`src/rtl/vec_mem_arbiter_if.sv`:
```
`default_nettype none
// ============================================================================
//  Module      : vec_mem_arbiter_if
//  Description : Requester and memory-side bus bundle for vec_mem_arbiter.
//                The slave modport is the arbiter's view. The master modport
//                is the view of the surrounding requesters and memory block.
//  Revision    : 1.0 - initial release
// ============================================================================
interface vec_mem_arbiter_if #(
    parameter int AW = 25
);
    // loader (ioctl download/erase)
    logic          ldr_req;
    logic          ldr_we;
    logic [AW-1:0] ldr_addr;
    logic [7:0]    ldr_din;
    logic          ldr_ack;

    // FDD image buffer (read only)
    logic          fdd_req;
    logic [AW-1:0] fdd_addr;
    logic          fdd_ack;
    logic [7:0]    fdd_dout;

    // CPU bus
    logic          cpu_req;
    logic          cpu_we;
    logic [AW-1:0] cpu_addr;
    logic [7:0]    cpu_din;
    logic          cpu_ack;
    logic [7:0]    cpu_dout;

    // memory port
    logic [AW-1:0] mem_addr;
    logic [7:0]    mem_din;
    logic          mem_rd;
    logic          mem_we;
    logic [7:0]    mem_dout;
    logic          mem_ready;

    // timeout abort indication
    logic          err;

    modport slave (
        input  ldr_req, ldr_we, ldr_addr, ldr_din,
        output ldr_ack,
        input  fdd_req, fdd_addr,
        output fdd_ack, fdd_dout,
        input  cpu_req, cpu_we, cpu_addr, cpu_din,
        output cpu_ack, cpu_dout,
        output mem_addr, mem_din, mem_rd, mem_we,
        input  mem_dout, mem_ready,
        output err
    );

    modport master (
        output ldr_req, ldr_we, ldr_addr, ldr_din,
        input  ldr_ack,
        output fdd_req, fdd_addr,
        input  fdd_ack, fdd_dout,
        output cpu_req, cpu_we, cpu_addr, cpu_din,
        input  cpu_ack, cpu_dout,
        input  mem_addr, mem_din, mem_rd, mem_we,
        output mem_dout, mem_ready,
        input  err
    );
endinterface
`default_nettype wire

```
`src/rtl/vec_mem_arbiter.sv`:
```
`default_nettype none
// ============================================================================
//  Module      : vec_mem_arbiter
//  Description : Shares one SDRAM-backed byte port between the ROM/disk
//                loader, the FDD image buffer and the CPU. One transaction
//                at a time: IDLE -> CMD -> WAIT -> RESP. Fixed priority
//                ldr > fdd > cpu, except that the CPU beats the FDD once
//                the FDD has been granted STARVE_MAX times in a row while
//                the CPU was waiting. A stalled memory is abandoned after
//                TIMEOUT wait cycles with an err pulse alongside the ack.
//  Revision    : 1.0 - initial release
// ============================================================================
module vec_mem_arbiter #(
    parameter int AW         = 25,
    parameter int TIMEOUT    = 255,
    parameter int STARVE_MAX = 2
) (
    input  wire              clk_sys,
    input  wire              reset_n,
    vec_mem_arbiter_if.slave bus
);

    // Wait counter only has to reach TIMEOUT-1, the last WAIT cycle.
    localparam int c_CW = (TIMEOUT < 2) ? 1 : $clog2(TIMEOUT);
    localparam logic [c_CW-1:0] c_CNT_LAST = c_CW'(TIMEOUT - 1);

    // Starve counter saturates at STARVE_MAX.
    localparam int c_SW = (STARVE_MAX < 2) ? 1 : $clog2(STARVE_MAX + 1);
    localparam logic [c_SW-1:0] c_STARVE_MAX = c_SW'(STARVE_MAX);

    typedef enum logic [1:0] {
        S_IDLE = 2'd0,
        S_CMD  = 2'd1,
        S_WAIT = 2'd2,
        S_RESP = 2'd3
    } state_t;

    typedef enum logic [1:0] {
        G_NONE = 2'd0,
        G_LDR  = 2'd1,
        G_FDD  = 2'd2,
        G_CPU  = 2'd3
    } grant_t;

    state_t          r_state;
    grant_t          r_gnt;
    logic            r_we;
    logic [AW-1:0]   r_mem_addr;
    logic [7:0]      r_mem_din;
    logic            r_mem_rd;
    logic            r_mem_we;
    logic [c_CW-1:0] r_cnt;
    logic [c_SW-1:0] r_starve;
    logic            r_ldr_ack;
    logic            r_fdd_ack;
    logic            r_cpu_ack;
    logic            r_err;
    logic [7:0]      r_fdd_dout;
    logic [7:0]      r_cpu_dout;

    logic            w_cpu_starved;
    grant_t          w_pick;
    logic            w_pick_we;
    logic [AW-1:0]   w_pick_addr;
    logic [7:0]      w_pick_din;
    logic [c_SW-1:0] w_starve_next;

    // Choose the next requester and its command fields; only consumed in IDLE.
    always_comb begin
        w_cpu_starved = bus.cpu_req && (r_starve == c_STARVE_MAX);
        w_pick        = G_NONE;
        w_pick_we     = 1'b0;
        w_pick_addr   = '0;
        w_pick_din    = '0;
        if (bus.ldr_req) begin
            // loader is never preempted
            w_pick      = G_LDR;
            w_pick_we   = bus.ldr_we;
            w_pick_addr = bus.ldr_addr;
            w_pick_din  = bus.ldr_din;
        end else if (bus.fdd_req && !w_cpu_starved) begin
            // FDD is read-only; write data is driven as zero
            w_pick      = G_FDD;
            w_pick_addr = bus.fdd_addr;
        end else if (bus.cpu_req) begin
            w_pick      = G_CPU;
            w_pick_we   = bus.cpu_we;
            w_pick_addr = bus.cpu_addr;
            w_pick_din  = bus.cpu_din;
        end
    end

    // Starve count after this grant: CPU grant clears it, FDD grant over a waiting CPU bumps it.
    always_comb begin
        w_starve_next = r_starve;
        if (w_pick == G_CPU) begin
            w_starve_next = '0;
        end else if ((w_pick == G_FDD) && bus.cpu_req && (r_starve != c_STARVE_MAX)) begin
            w_starve_next = r_starve + 1'b1;
        end
    end

    // Transaction sequencer with registered strobes, acks, err and read data.
    always_ff @(posedge clk_sys or negedge reset_n) begin
        if (!reset_n) begin
            r_state    <= S_IDLE;
            r_gnt      <= G_NONE;
            r_we       <= 1'b0;
            r_mem_addr <= '0;
            r_mem_din  <= '0;
            r_mem_rd   <= 1'b0;
            r_mem_we   <= 1'b0;
            r_cnt      <= '0;
            r_starve   <= '0;
            r_ldr_ack  <= 1'b0;
            r_fdd_ack  <= 1'b0;
            r_cpu_ack  <= 1'b0;
            r_err      <= 1'b0;
            r_fdd_dout <= '0;
            r_cpu_dout <= '0;
        end else begin
            // strobes, acks and err are single-cycle pulses
            r_mem_rd  <= 1'b0;
            r_mem_we  <= 1'b0;
            r_ldr_ack <= 1'b0;
            r_fdd_ack <= 1'b0;
            r_cpu_ack <= 1'b0;
            r_err     <= 1'b0;

            case (r_state)
                S_IDLE: begin
                    if (w_pick != G_NONE) begin
                        r_gnt      <= w_pick;
                        r_we       <= w_pick_we;
                        r_mem_addr <= w_pick_addr;
                        r_mem_din  <= w_pick_din;
                        // strobe is high during the CMD cycle only
                        r_mem_rd   <= !w_pick_we;
                        r_mem_we   <= w_pick_we;
                        r_starve   <= w_starve_next;
                        r_state    <= S_CMD;
                    end
                end

                S_CMD: begin
                    r_cnt   <= '0;
                    r_state <= S_WAIT;
                end

                S_WAIT: begin
                    if (bus.mem_ready) begin
                        if (!r_we) begin
                            if (r_gnt == G_FDD) begin
                                r_fdd_dout <= bus.mem_dout;
                            end
                            if (r_gnt == G_CPU) begin
                                r_cpu_dout <= bus.mem_dout;
                            end
                        end
                        r_ldr_ack <= (r_gnt == G_LDR);
                        r_fdd_ack <= (r_gnt == G_FDD);
                        r_cpu_ack <= (r_gnt == G_CPU);
                        r_state   <= S_RESP;
                    end else if (r_cnt == c_CNT_LAST) begin
                        // give up: ack the requester anyway, read data left untouched
                        r_ldr_ack <= (r_gnt == G_LDR);
                        r_fdd_ack <= (r_gnt == G_FDD);
                        r_cpu_ack <= (r_gnt == G_CPU);
                        r_err     <= 1'b1;
                        r_state   <= S_RESP;
                    end else begin
                        r_cnt <= r_cnt + 1'b1;
                    end
                end

                S_RESP: begin
                    r_state <= S_IDLE;
                end

                default: begin
                    r_state <= S_IDLE;
                end
            endcase
        end
    end

    assign bus.mem_addr = r_mem_addr;
    assign bus.mem_din  = r_mem_din;
    assign bus.mem_rd   = r_mem_rd;
    assign bus.mem_we   = r_mem_we;
    assign bus.ldr_ack  = r_ldr_ack;
    assign bus.fdd_ack  = r_fdd_ack;
    assign bus.cpu_ack  = r_cpu_ack;
    assign bus.fdd_dout = r_fdd_dout;
    assign bus.cpu_dout = r_cpu_dout;
    assign bus.err      = r_err;

endmodule
`default_nettype wire
```
`src/flat_wrapper.sv`:
```
// flat-port wrapper written by rule: the top's interface ports become plain ports
module vec_mem_arbiter_flat 
#(
    parameter int AW         = 25,
    parameter int TIMEOUT    = 255,
    parameter int STARVE_MAX = 2
)
  (clk_sys, reset_n, bus_ldr_req, bus_ldr_we, bus_ldr_addr, bus_ldr_din, bus_ldr_ack, bus_fdd_req, bus_fdd_addr, bus_fdd_ack, bus_fdd_dout, bus_cpu_req, bus_cpu_we, bus_cpu_addr, bus_cpu_din, bus_cpu_ack, bus_cpu_dout, bus_mem_addr, bus_mem_din, bus_mem_rd, bus_mem_we, bus_mem_dout, bus_mem_ready, bus_err);
  vec_mem_arbiter_if #(.AW(AW)) bus_i ();
  input  wire clk_sys;
  input  wire reset_n;
  input wire logic [$bits(bus_i.ldr_req)-1:0] bus_ldr_req;
  input wire logic [$bits(bus_i.ldr_we)-1:0] bus_ldr_we;
  input wire logic [$bits(bus_i.ldr_addr)-1:0] bus_ldr_addr;
  input wire logic [$bits(bus_i.ldr_din)-1:0] bus_ldr_din;
  output wire logic [$bits(bus_i.ldr_ack)-1:0] bus_ldr_ack;
  input wire logic [$bits(bus_i.fdd_req)-1:0] bus_fdd_req;
  input wire logic [$bits(bus_i.fdd_addr)-1:0] bus_fdd_addr;
  output wire logic [$bits(bus_i.fdd_ack)-1:0] bus_fdd_ack;
  output wire logic [$bits(bus_i.fdd_dout)-1:0] bus_fdd_dout;
  input wire logic [$bits(bus_i.cpu_req)-1:0] bus_cpu_req;
  input wire logic [$bits(bus_i.cpu_we)-1:0] bus_cpu_we;
  input wire logic [$bits(bus_i.cpu_addr)-1:0] bus_cpu_addr;
  input wire logic [$bits(bus_i.cpu_din)-1:0] bus_cpu_din;
  output wire logic [$bits(bus_i.cpu_ack)-1:0] bus_cpu_ack;
  output wire logic [$bits(bus_i.cpu_dout)-1:0] bus_cpu_dout;
  output wire logic [$bits(bus_i.mem_addr)-1:0] bus_mem_addr;
  output wire logic [$bits(bus_i.mem_din)-1:0] bus_mem_din;
  output wire logic [$bits(bus_i.mem_rd)-1:0] bus_mem_rd;
  output wire logic [$bits(bus_i.mem_we)-1:0] bus_mem_we;
  input wire logic [$bits(bus_i.mem_dout)-1:0] bus_mem_dout;
  input wire logic [$bits(bus_i.mem_ready)-1:0] bus_mem_ready;
  output wire logic [$bits(bus_i.err)-1:0] bus_err;
  assign bus_i.ldr_req = bus_ldr_req;
  assign bus_i.ldr_we = bus_ldr_we;
  assign bus_i.ldr_addr = bus_ldr_addr;
  assign bus_i.ldr_din = bus_ldr_din;
  assign bus_ldr_ack = bus_i.ldr_ack;
  assign bus_i.fdd_req = bus_fdd_req;
  assign bus_i.fdd_addr = bus_fdd_addr;
  assign bus_fdd_ack = bus_i.fdd_ack;
  assign bus_fdd_dout = bus_i.fdd_dout;
  assign bus_i.cpu_req = bus_cpu_req;
  assign bus_i.cpu_we = bus_cpu_we;
  assign bus_i.cpu_addr = bus_cpu_addr;
  assign bus_i.cpu_din = bus_cpu_din;
  assign bus_cpu_ack = bus_i.cpu_ack;
  assign bus_cpu_dout = bus_i.cpu_dout;
  assign bus_mem_addr = bus_i.mem_addr;
  assign bus_mem_din = bus_i.mem_din;
  assign bus_mem_rd = bus_i.mem_rd;
  assign bus_mem_we = bus_i.mem_we;
  assign bus_i.mem_dout = bus_mem_dout;
  assign bus_i.mem_ready = bus_mem_ready;
  assign bus_err = bus_i.err;
  vec_mem_arbiter #(.AW(AW), .TIMEOUT(TIMEOUT), .STARVE_MAX(STARVE_MAX)) u_core (.clk_sys(clk_sys), .reset_n(reset_n), .bus(bus_i));
endmodule
```
`config.mk`:
```
export PLATFORM = ihp-sg13g2
export DESIGN_NAME = vec_mem_arbiter_flat
export DESIGN_NICKNAME = d
export VERILOG_FILES = /design/src/rtl/vec_mem_arbiter_if.sv /design/src/rtl/vec_mem_arbiter.sv /design/src/flat_wrapper.sv
export SDC_FILE = /design/constraint.sdc
export NUM_CORES = 1
export LEC_CHECK = 0
export ABC_AREA = 1
export BUFFER_PORTS_ARGS = -buffer_cell sg13g2_buf_2
export CAP_MARGIN = 20
export CORE_UTILIZATION = 55
export CTS_BUF_LIST = sg13g2_buf_8
export DETAILED_ROUTE_END_ITERATION = 16
export MAX_ROUTING_LAYER = Metal4
export PLACE_DENSITY = 0.89
export SLEW_MARGIN = 0
export SYNTH_ARGS = -nofsm -noshare
export SYNTH_HDL_FRONTEND = slang
export SYNTH_SLANG_ARGS = --single-unit
```
`constraint.sdc`:
```
create_clock -name clk_sys -period 2.9 [get_ports clk_sys]
set_input_delay 0.87 -clock clk_sys [delete_from_list [all_inputs] [get_ports clk_sys]]
set_output_delay 0.87 -clock clk_sys [all_outputs]
set_load 0.005 [all_outputs]
```
==> impl_metrics.ini, run 1 <==
[outcome]
status = complete, but fails checks
violations = max-fanout violations

[cts]
clk_latency_ns = 0.22
path_clk_slew_ns = 0.03
clock_path_buffers = 2
postCtsSetupRepairBufs = 0
cts_max_level = 4
cts_resized = 0
cts-root-buf = buf_8
cts_tree = done
postCtsHoldBufs = 0
cts_made_buffers = 17
cts_sinks = 70

[worst_hold_path]
hp-class = register to register
holdPathStages = 2

[global_route]
grt_overflow = 0
grt_pass1_vias = 3801
grt_pass1_wl_um = 25100
grt_antenna_before_repair = 0
grt.busiest_layer = Metal2
use_metal4 = 0.00478
grtUsageTotal = 0.146
grtUsagemetal3 = 0.150
grt_max_degree = 17
gr-usage-metal2 = 0.283

[sta]
fmax_ghz = 0.502
tightestPinTransition_ns = 0.317
rsz0062_at_grt = false
finalSetupViolCount = 0
fin_crit_sh = 0.686
fin_skew_ns = 0.00268
finalMaxSlewViolations = 0
fin_setup_tns_ns = 0
hold_violations = 0
drv_fanout = 1
slew-limit-headroom = 0.874
period_minus_slack_ns = 1.99
holdWs_ns = 0.289

[synthesis]
ys.flop_type = dfrbpq_1
ys_seq_elements = 70
netlist_area_um2 = 6660
synth_nets = 529
yosysWarningCount = 1
syn-mean-instance-area_um2 = 15.8
yosysSeqAreaShare = 0.515
ys_types = 24
syn_inst = 422

[drt]
dr_total_vias = 3684
wl_metal2_um = 8900
wl_metal4_um = 771
drt_wl_total_um = 16300
post-route-drc-count = 0
antenna_left = 0
wl_metal3_um = 6650
routed_via_density = 5.87
avgRoutedWirePerCell_um = 26.0
dr.pass1.iters = 4
drt_iter0_drc = 215

[cells_and_area]
nets = 727
register_area_um2 = 3430
area_growth_pct = 29.2
design_area_um2 = 8610
multi_input_area_um2 = 2750
fin_cells = 628
utilization = 0.743
fillers = 533
diodes = 0
drive_gt1_frac = 0.376

[setup_path]
critPathLaunchType = primary input
reg2reg_slack_ns = 1.56
cpMostUsedCell = buf_1
critical_path.max_stage_delay_ns = 0.29
worst-path-max-fanout = 8
cp.required_ns = 3.00
cp_data_arrival_time_ns = 2.09
slowest_stage = nand3b_1
cp_top_family = buffers and inverters
ff2ff_path_depth = 8
crit_cells = 10
crit_chain = buf_2, buf_1, inv_1, nand3b_1, nand2_2, inv_4, buf_1, buf_1, nor2_1, a21oi_2
path_class = primary input to register
crit_buf_inv = 6
crit_path_end_kind = register

[power]
p_leak_nw = 243
p_per_area_nw_per_um2 = 431
max-vdd-ir-drop_mv = 7.10

[place]
placed_cells = 601
portBuffers = 161
dp_hpwl_um = 13500
placed_cell_area_um2 = 8160
place_congestion = 0.755

[die]
io_pins = 162
fp.dieH_um = 145
coreArea_um2 = 11600
num_tap_cells = 0
die_w_um = 145
start_util = 0.575
fp-row-count = 28
dieArea_um2 = 21000

[job]
drv_cap = 0
==> metrics by stage <==
step	total power [W]	setup slack [ns]
global route	0.00390	0.825
floorplan	0.00253	1.35
global placement	0.00296	0.865
finish	0.00371	0.910
detailed placement	0.00302	0.729
CTS	0.00372	0.953
==> routing by layer <==
layer,vias up,share of wire
Metal3,133,0.41
Metal2,1687,0.55
Metal5,-,0
Metal4,0,0.047
Metal1,1864,-
==> state kept, by name, summed over array words and instances, names as in the netlist, 2 cells and up <==
| name | flops |
|---|---|
| u_core.bus.cpu_dout | 8 |
| u_core.bus.mem_din | 8 |
| u_core.r_starve | 2 |
| u_core.bus.mem_addr | 25 |
| u_core.bus.fdd_dout | 8 |
| u_core.r_gnt | 2 |
| u_core.r_state | 2 |
| u_core.r_cnt | 8 |
==> cell usage in the layout, fill, tap and decap left out, drive strengths merged <==
cell / count
dfrbpq: 70
nand3: 65
nor2: 43
nand2b: 4
nor4: 1
nand2: 74
a21oi: 64
xnor2: 1
buf: 221
a22oi: 9
inv: 44
o21ai: 21
nand3b: 1
nor2b: 6
a21o: 1
nor3: 3
==> worst reg2reg max path, stage by stage, from the launching register on <==
cell and delay (ns):
dfrbpq_1 0.19, inv_4 0.03, nand3_1 0.11, nand2_2 0.10, buf_1 0.17, buf_1 0.19
buf_1 0.21, nand3_1 0.14, a21oi_2 0.08
==> where the power goes <==
part | total (W) | switching [W] | internal [W]
logic | 0.00101 | 0.000565 | 0.000448
clock network | 0.000698 | 0.000262 | 0.000436
registers | 0.00200 | 0.000147 | 0.00185
total | 0.00371 | 0.000974 | 0.00273
==> cells in the mapped netlist (4+ instances only) <==
cell / number / area, um^2
dfrbpq_1: 70 / 3430
a21oi_1: 24 / 218
nand2_1: 66 / 479
nand3_1: 65 / 590
nor2_1: 41 / 298
o21ai_1: 21 / 191
a22oi_1: 9 / 97.6
buf_2: 15 / 136
inv_1: 29 / 158
nor2b_1: 6 / 54.4
nand2_2: 8 / 87.1
a21oi_2: 40 / 581
nand2b_1: 4 / 36.3
buf_1: 4 / 29.0
==> kinds of logic after synthesis <==
logic type                Yosys count  share of synthesized area
and+or+nand+nor                   197                      0.246
AOI/OAI and AO/OA                  95                      0.165
DFF                                70                      0.515
buffers and inverters              59                     0.0722
xor gates and xnor gates            1                    0.00218
==> layout make-up <==
| class | count | share of cell area |
|---|---|---|
| sequential | 70 | 0.398 |
| timing repair buffer | 204 | 0.206 |
| multi-input combinational | 293 | 0.320 |
| inverter | 34 | 0.0234 |
| clock buffer | 17 | 0.0466 |
| clock inverter | 10 | 0.00632 |
==> worst paths after layout <==
check                                                      endpoint                                from
worst max-delay path             u_core.bus.mem_addr[6]$_DFFE_PN0P_                         bus_ldr_req
worst min-delay path             u_core.bus.cpu_dout[3]$_DFFE_PN0P_  u_core.bus.cpu_dout[3]$_DFFE_PN0P_
worst max register to register  u_core.bus.mem_addr[17]$_DFFE_PN0P_      u_core.r_starve[0]$_DFFE_PN0P_
worst min register to register   u_core.bus.cpu_dout[3]$_DFFE_PN0P_  u_core.bus.cpu_dout[3]$_DFFE_PN0P_
max in group asynchronous        u_core.bus.mem_addr[8]$_DFFE_PN0P_                             reset_n
min in group asynchronous            u_core.r_starve[1]$_DFFE_PN0P_                             reset_n
Power figures use the tool's default switching activity.
==> run 2, diff against run 1 <==
--- a/config.mk
+++ b/config.mk
@@ -8,11 +8,11 @@
 export ABC_AREA = 1
 export BUFFER_PORTS_ARGS = -buffer_cell sg13g2_buf_2
 export CAP_MARGIN = 20
-export CORE_UTILIZATION = 55
+export CORE_UTILIZATION = 51
 export CTS_BUF_LIST = sg13g2_buf_8
 export DETAILED_ROUTE_END_ITERATION = 16
 export MAX_ROUTING_LAYER = Metal4
-export PLACE_DENSITY = 0.89
+export PLACE_DENSITY = 0.83
 export SLEW_MARGIN = 0
 export SYNTH_ARGS = -nofsm -noshare
 export SYNTH_HDL_FRONTEND = slang
==> constraint.sdc (replaced) <==
create_clock -name clk_sys -period 1.9 [get_ports clk_sys]
set_input_delay 0.57 -clock clk_sys [delete_from_list [all_inputs] [get_ports clk_sys]]
set_output_delay 0.57 -clock clk_sys [all_outputs]
set_load 0.005 [all_outputs]
==> run 2 against run 1 <==
  * The run still ends with max-fanout violations unresolved
  * Sequential share of layout area fell by 0.45 points
  * Worst setup slack worse by 0.41 ns
  * Sequential cell count did not move
  * Combinational power rose by 53%
  * Clock power grew 53%
  * Sequential power rose by 52%
  * Non-clock buffer count increased by 11
  * Worst hold slack worse by 0.014 ns
  * Utilization fell by 4.5 points
  * Register-to-register slack worse by 0.84 ns
  * Via count is 0.54% higher
  * Routed wire length decreased by 1.6%
  * Largest power group unchanged
  * Highest routed layer unchanged
==> impl_metrics.ini, run 2 (synthesized netlist as in run 1, its figures left out) <==
[drt]
post-route-drc-count = 0
dr_total_vias = 3704
dr.pass1.iters = 4
wl_metal4_um = 679
drt_wl_total_um = 16100
drt_iter0_drc = 205
avgRoutedWirePerCell_um = 25.1
antenna_left = 0
wl_metal3_um = 6400
routed_via_density = 5.80
wl_metal2_um = 8990

[sta]
finalSetupViolCount = 0
slew-limit-headroom = 0.859
fin_skew_ns = 0.00918
rsz0062_at_grt = false
finalMaxSlewViolations = 0
hold_violations = 0
fin_setup_tns_ns = 0
fmax_ghz = 0.716
tightestPinTransition_ns = 0.354
fin_crit_sh = 0.736
worst_slack_ns = 0.502
drv_fanout = 1
period_minus_slack_ns = 1.40

[global_route]
grt_pass1_vias = 3779
grt_overflow = 0
grt_antenna_before_repair = 0
grt_pass1_wl_um = 24800
grtUsageTotal = 0.137
grt_max_degree = 17

[power]
combPwrFrac = 0.274
clkPwrFrac = 0.190
p_per_area_nw_per_um2 = 649
p_sw_w = 0.00147
p_leak_nw = 295
max-vdd-ir-drop_mv = 12.4
p_seq_frac = 0.536
finalPower_w = 0.00565
p_int_w = 0.00418
swShare = 0.260

[worst_hold_path]
holdPathEnd = u_core.bus.ldr_ack$_DFF_PN0_
worstHoldStart = u_core.r_gnt[1]$_DFFE_PN0P_
hp-class = register to register
holdPathStages = 1

[setup_path]
slowest_stage = nor2_1
cp_data_arrival_time_ns = 1.49
ff2ff_path_depth = 6
cp.required_ns = 2.00
reg2reg_slack_ns = 0.72
worst-path-max-fanout = 8
critical_path.max_stage_delay_ns = 0.28
r2r_end = u_core.bus.mem_addr[18]$_DFFE_PN0P_
crit_path_end_kind = register
crit_chain = buf_2, inv_1, nor2_1, buf_8, buf_2, nand3_1, a21oi_2
cpMostUsedCell = buf_2
critPathLaunchType = primary input
r2r_start = u_core.r_state[1]$_DFFE_PN0P_
path_class = primary input to register

[cells_and_area]
largest_reg_flops = 25
layout.cells.most_common = buf_2
nets = 738
fin_cells = 639
area_growth_pct = 30.7
final_cell_mix = buf_2, dfrbpq_1, nand2_1
diodes = 0
drive_gt1_frac = 0.372
utilization = 0.698

[cts]
postCtsSetupRepairBufs = 0
path_clk_slew_ns = 0.03
cts_max_level = 4
postCtsHoldBufs = 0
clk_latency_ns = 0.23
cts_made_buffers = 17
clock_path_buffers = 2
cts-root-buf = buf_8
cts_tree = done
cts_sinks = 70
cts_resized = 0

[place]
dp_hpwl_um = 13300
place_congestion = 0.733
place_ws_ns = 0.288
placed_cells = 612
portBuffers = 161

[job]
drv_cap = 0

[outcome]
violations = max-fanout violations
status = complete, but fails checks

[die]
fp.dieH_um = 149
fp-row-count = 29
start_util = 0.534
dieArea_um2 = 22300
coreArea_um2 = 12500
num_tap_cells = 0
io_pins = 162
die_w_um = 149
-- run 2: layout make-up --
| class | instances | area (um^2) |
|---|---|---|
| Fill cell | 591 | 3760 |
| Sequential cell | 70 | 3430 |
| Multi-Input combinational cell | 293 | 2750 |
| Timing Repair Buffer | 215 | 1870 |
| Clock buffer | 17 | 401 |
| Inverter | 34 | 201 |
| Clock inverter | 10 | 54.4 |
-- run 2: power by group through the flow --
stage | logic (W) | clock network, W | registers (W)
after floorplan | 0.000839 | 0 | 0.00302
after global placement | 0.00149 | 0 | 0.00303
after detailed placement | 0.00155 | 0 | 0.00305
after CTS | 0.00156 | 0.00109 | 0.00304
after global routing | 0.00172 | 0.00114 | 0.00308
final | 0.00155 | 0.00107 | 0.00303
-- run 2: through the flow --
stage / area, um^2 / hold WS, ns
3_3_place_gp: 8250 / 0.277
2_1_floorplan: 6660 / 0.253
5_1_grt: 8710 / 0.278
6_report: 8710 / 0.275
3_5_place_dp: 8250 / 0.280
4_1_cts: 8710 / 0.290
-- run 2: worst max path at each step --
| stage | start | endpoint | slack [ns] | depth (start not counted) |
|---|---|---|---|---|
| 2_1_floorplan | bus_cpu_req | u_core.bus.mem_addr[13]$_DFFE_PN0P_ | 0.65 | 7 |
| 4_1_cts | bus_cpu_req | u_core.bus.mem_addr[17]$_DFFE_PN0P_ | 0.52 | 7 |
| 3_5_place_dp | bus_cpu_req | u_core.bus.mem_addr[14]$_DFFE_PN0P_ | 0.29 | 7 |
| 5_1_grt | bus_ldr_req | u_core.bus.mem_addr[18]$_DFFE_PN0P_ | 0.44 | 8 |
| 3_3_place_gp | bus_ldr_req | u_core.bus.mem_addr[18]$_DFFE_PN0P_ | 0.36 | 6 |
| 6_report | bus_cpu_req | u_core.bus.mem_addr[17]$_DFFE_PN0P_ | 0.50 | 7 |
-- run 2: layer usage --
layer   global-route usage  share of wire  vias to the layer above
Metal5                   -              0                        -
Metal4             0.00455          0.042                        0
Metal2               0.258           0.56                     1674
Metal1                   -              -                     1901
Metal3               0.145           0.40                      129
-- run 2: worst max-delay path, delay by kind of cell --
kind,cells,cell delay [ns]
buffers and inverters,4,0.43
AND/OR/NAND/NOR,2,0.41
AO/OA/AOI/OAI,1,0.09
==> run 3, diff against run 2 <==
--- a/config.mk
+++ b/config.mk
@@ -5,14 +5,14 @@
 export SDC_FILE = /design/constraint.sdc
 export NUM_CORES = 1
 export LEC_CHECK = 0
-export ABC_AREA = 1
+export ABC_AREA = 0
 export BUFFER_PORTS_ARGS = -buffer_cell sg13g2_buf_2
 export CAP_MARGIN = 20
-export CORE_UTILIZATION = 51
+export CORE_UTILIZATION = 45
 export CTS_BUF_LIST = sg13g2_buf_8
 export DETAILED_ROUTE_END_ITERATION = 16
 export MAX_ROUTING_LAYER = Metal4
-export PLACE_DENSITY = 0.83
+export PLACE_DENSITY = 0.79
 export SLEW_MARGIN = 0
 export SYNTH_ARGS = -nofsm -noshare
 export SYNTH_HDL_FRONTEND = slang
==> constraint.sdc (replaced) <==
create_clock -name clk_sys -period 1.26 [get_ports clk_sys]
set_input_delay 0.378 -clock clk_sys [delete_from_list [all_inputs] [get_ports clk_sys]]
set_output_delay 0.378 -clock clk_sys [all_outputs]
set_load 0.005 [all_outputs]
==> run 3 against run 2 <==
  * The flow still finishes with violations (max-fanout violations)
  * Sequential cell count did not move
  * Cell count fell by 13%
  * Sequential power rose by 51%
  * Clock power rose by 50%
  * Sequential share of layout area rose by 1.8 points
  * Power rose by 47%
  * First-iteration DRC count fell by 14%
  * Utilization fell by 6.4 points
  * Global-route usage fell by 1.3 points
  * Count of clock-buffer cells in the layout did not move
  * Design area fell by 4.4%
  * Largest power group unchanged
  * Highest routed layer unchanged
==> impl_metrics.ini, run 3 <==
[outcome]
status = complete, but fails checks
violations = max-fanout violations

[drt]
drt_iter0_drc = 177
antenna_left = 0
drt_wl_total_um = 14900
post-route-drc-count = 0
avgRoutedWirePerCell_um = 26.7
dr_total_vias = 3312
routed_via_density = 5.92
dr.pass1.iters = 4

[sta]
drv_fanout = 1
rsz0062_at_grt = false
slew-limit-headroom = 0.887
hold_violations = 0
finalMaxSlewViolations = 0
fin_crit_sh = 0.895
finalSetupViolCount = 0
fmax_ghz = 0.887
fin_skew_ns = 0.00669
holdWs_ns = 0.280
period_minus_slack_ns = 1.13
fin_setup_tns_ns = 0
tightestPinTransition_ns = 0.283

[synthesis]
synth_commonest_cells = dfrbpq_1, nand2_1, inv_1, a22oi_1, a221oi_1
synth_top_area_share = 0.565
ys_seq_elements = 70
netlist_area_um2 = 6070
synth_nets = 440
syn-mean-instance-area_um2 = 18.2
syn_inst = 333
netlist_top_cells_area = dfrbpq_1, a221oi_1, a22oi_1
ys.flop_type = dfrbpq_1
ys_types = 28
yosys.cell_count.top_type = dfrbpq_1
yosysTopAreaCell = dfrbpq_1
yosysWarningCount = 1
yosysSeqAreaShare = 0.565

[die]
die_w_um = 151
dieArea_um2 = 22800
fp-row-count = 30
io_pins = 162
coreArea_um2 = 13100
num_tap_cells = 0
start_util = 0.462
fp.dieH_um = 151

[global_route]
grtUsageTotal = 0.124
grt_overflow = 0
grt_pass1_vias = 3572
grt_pass1_wl_um = 23000
grt_max_degree = 17
grt_antenna_before_repair = 0

[place]
place_congestion = 0.766
placed_cells = 531
dp_hpwl_um = 12300
portBuffers = 161

[setup_path]
r2r_start = u_core.r_state[1]$_DFFE_PN0P_
critical_path.max_stage_delay_ns = 0.17
crit_chain = buf_2, or3_1, nand2_2, buf_2, buf_8, buf_1, buf_1, o21ai_1
reg2reg_slack_ns = 0.14
r2r_end = u_core.bus.fdd_dout[6]$_DFFE_PN0P_
crit_path_end_kind = register
cp.required_ns = 1.36
worst-path-max-fanout = 8
ff2ff_path_depth = 5
critPathLaunchType = primary input
path_class = primary input to register
cp_data_arrival_time_ns = 1.23
slowest_stage = or3_1

[cts]
clock_path_buffers = 2
path_clk_slew_ns = 0.03
cts-root-buf = buf_8
cts_max_level = 4
cts_tree = done
cts_made_buffers = 17
clk_latency_ns = 0.22
cts_sinks = 70

[cells_and_area]
drive_gt1_frac = 0.367
largest_reg_flops = 25
layout.cells.most_common = buf_2
diodes = 0
fillers = 678
final_cell_mix = buf_2, dfrbpq_1, inv_1
fin_cells = 559
nets = 658
area_growth_pct = 37.2

[power]
p_leak_nw = 354
max-vdd-ir-drop_mv = 13.5
p_per_area_nw_per_um2 = 997

[worst_hold_path]
holdPathEnd = u_core.bus.mem_din[1]$_DFFE_PN0P_
worstHoldStart = u_core.bus.mem_din[1]$_DFFE_PN0P_
hp-class = register to register
holdPathStages = 2

[job]
drv_cap = 0
[run 3: cell types whose count changed after synthesis, moves of 18 or more]
cell      change
a22oi_1      +26
a21oi_1      -18
nand3_1      -60
nor2_1       -35
mux2_1       +18
a221oi_1     +28
a21oi_2      -39
nand2_1      -21
[run 3: power breakdown]
part           switching (W)  total (W)  internal [W]
Combinational        0.00104    0.00212       0.00107
Sequential          0.000332    0.00457       0.00424
Clock               0.000605    0.00161       0.00100
[run 3: worst max-delay path, delay by kind of cell]
| kind | cells | cell delay, ns |
|---|---|---|
| buffers and inverters | 5 | 0.56 |
| AOI/OAI and AO/OA | 1 | 0.06 |
| and+or+nand+nor | 2 | 0.23 |
[run 3: cell type report]
cell class,instances,area (um^2),share of cell area
flip-flops and latches,70,3430,0.412
repair buffers,219,1990,0.240
clock buffers,17,401,0.0482
inverters,37,201,0.0242
multi-input cells,206,2240,0.269
clock inverters,10,54.4,0.00654
[run 3: routing by layer]
layer   up-vias  track usage  routed length [um]
Metal1     1708            -                   -
Metal2     1523        0.211                7520
Metal3       81        0.152                6950
Metal4        0     0.000812                 444
Metal5        -            -                   0
[run 3: cells by family (layout without fill, tap and decap cells)]
logic type | after synthesis | in the layout | share of synthesized area
and+or+nand+nor | 98 | 98 | 0.143
AOI/OAI and AO/OA | 90 | 90 | 0.172
DFF | 70 | 70 | 0.565
buffers and inverters | 57 | 283 | 0.0661
muxes | 18 | 18 | 0.0539
[run 3: worst max-delay path by stage]
| stage | startpoint | endpoint | slack (ns) |
|---|---|---|---|
| after floorplan | bus_cpu_req | u_core.bus.mem_addr[20]$_DFFE_PN0P_ | 0.15 |
| after global placement | bus_ldr_req | u_core.bus.mem_addr[23]$_DFFE_PN0P_ | 0.01 |
| after detailed placement | bus_fdd_req | u_core.bus.mem_din[5]$_DFFE_PN0P_ | -0.12 |
| after CTS | u_core.r_state[1]$_DFFE_PN0P_ | u_core.bus.cpu_dout[7]$_DFFE_PN0P_ | 0.004 |
| after global routing | u_core.r_state[1]$_DFFE_PN0P_ | u_core.bus.fdd_dout[6]$_DFFE_PN0P_ | 0.06 |
| final | bus_fdd_req | u_core.bus.mem_din[5]$_DFFE_PN0P_ | 0.13 |
[run 3: through the flow]
step,total power [W],utilization,setup slack (ns),instance area [um^2]
2_1_floorplan,0.00555,-,0.151,6070
3_3_place_gp,0.00659,0.597,0.0150,7830
3_5_place_dp,0.00669,0.597,-0.116,7840
4_1_cts,0.00832,0.632,0.00423,8290
5_1_grt,0.00874,0.635,0.0623,8320
6_report,0.00830,0.635,0.132,8320
[run 3: what timing repair did]
item	4_1_cts	5_1_grt
endpoints found under the setup margin	0	13
setup buffers	0	1
endpoints found under the hold margin	0	0
hold buffers	0	0
resized for setup	0	3
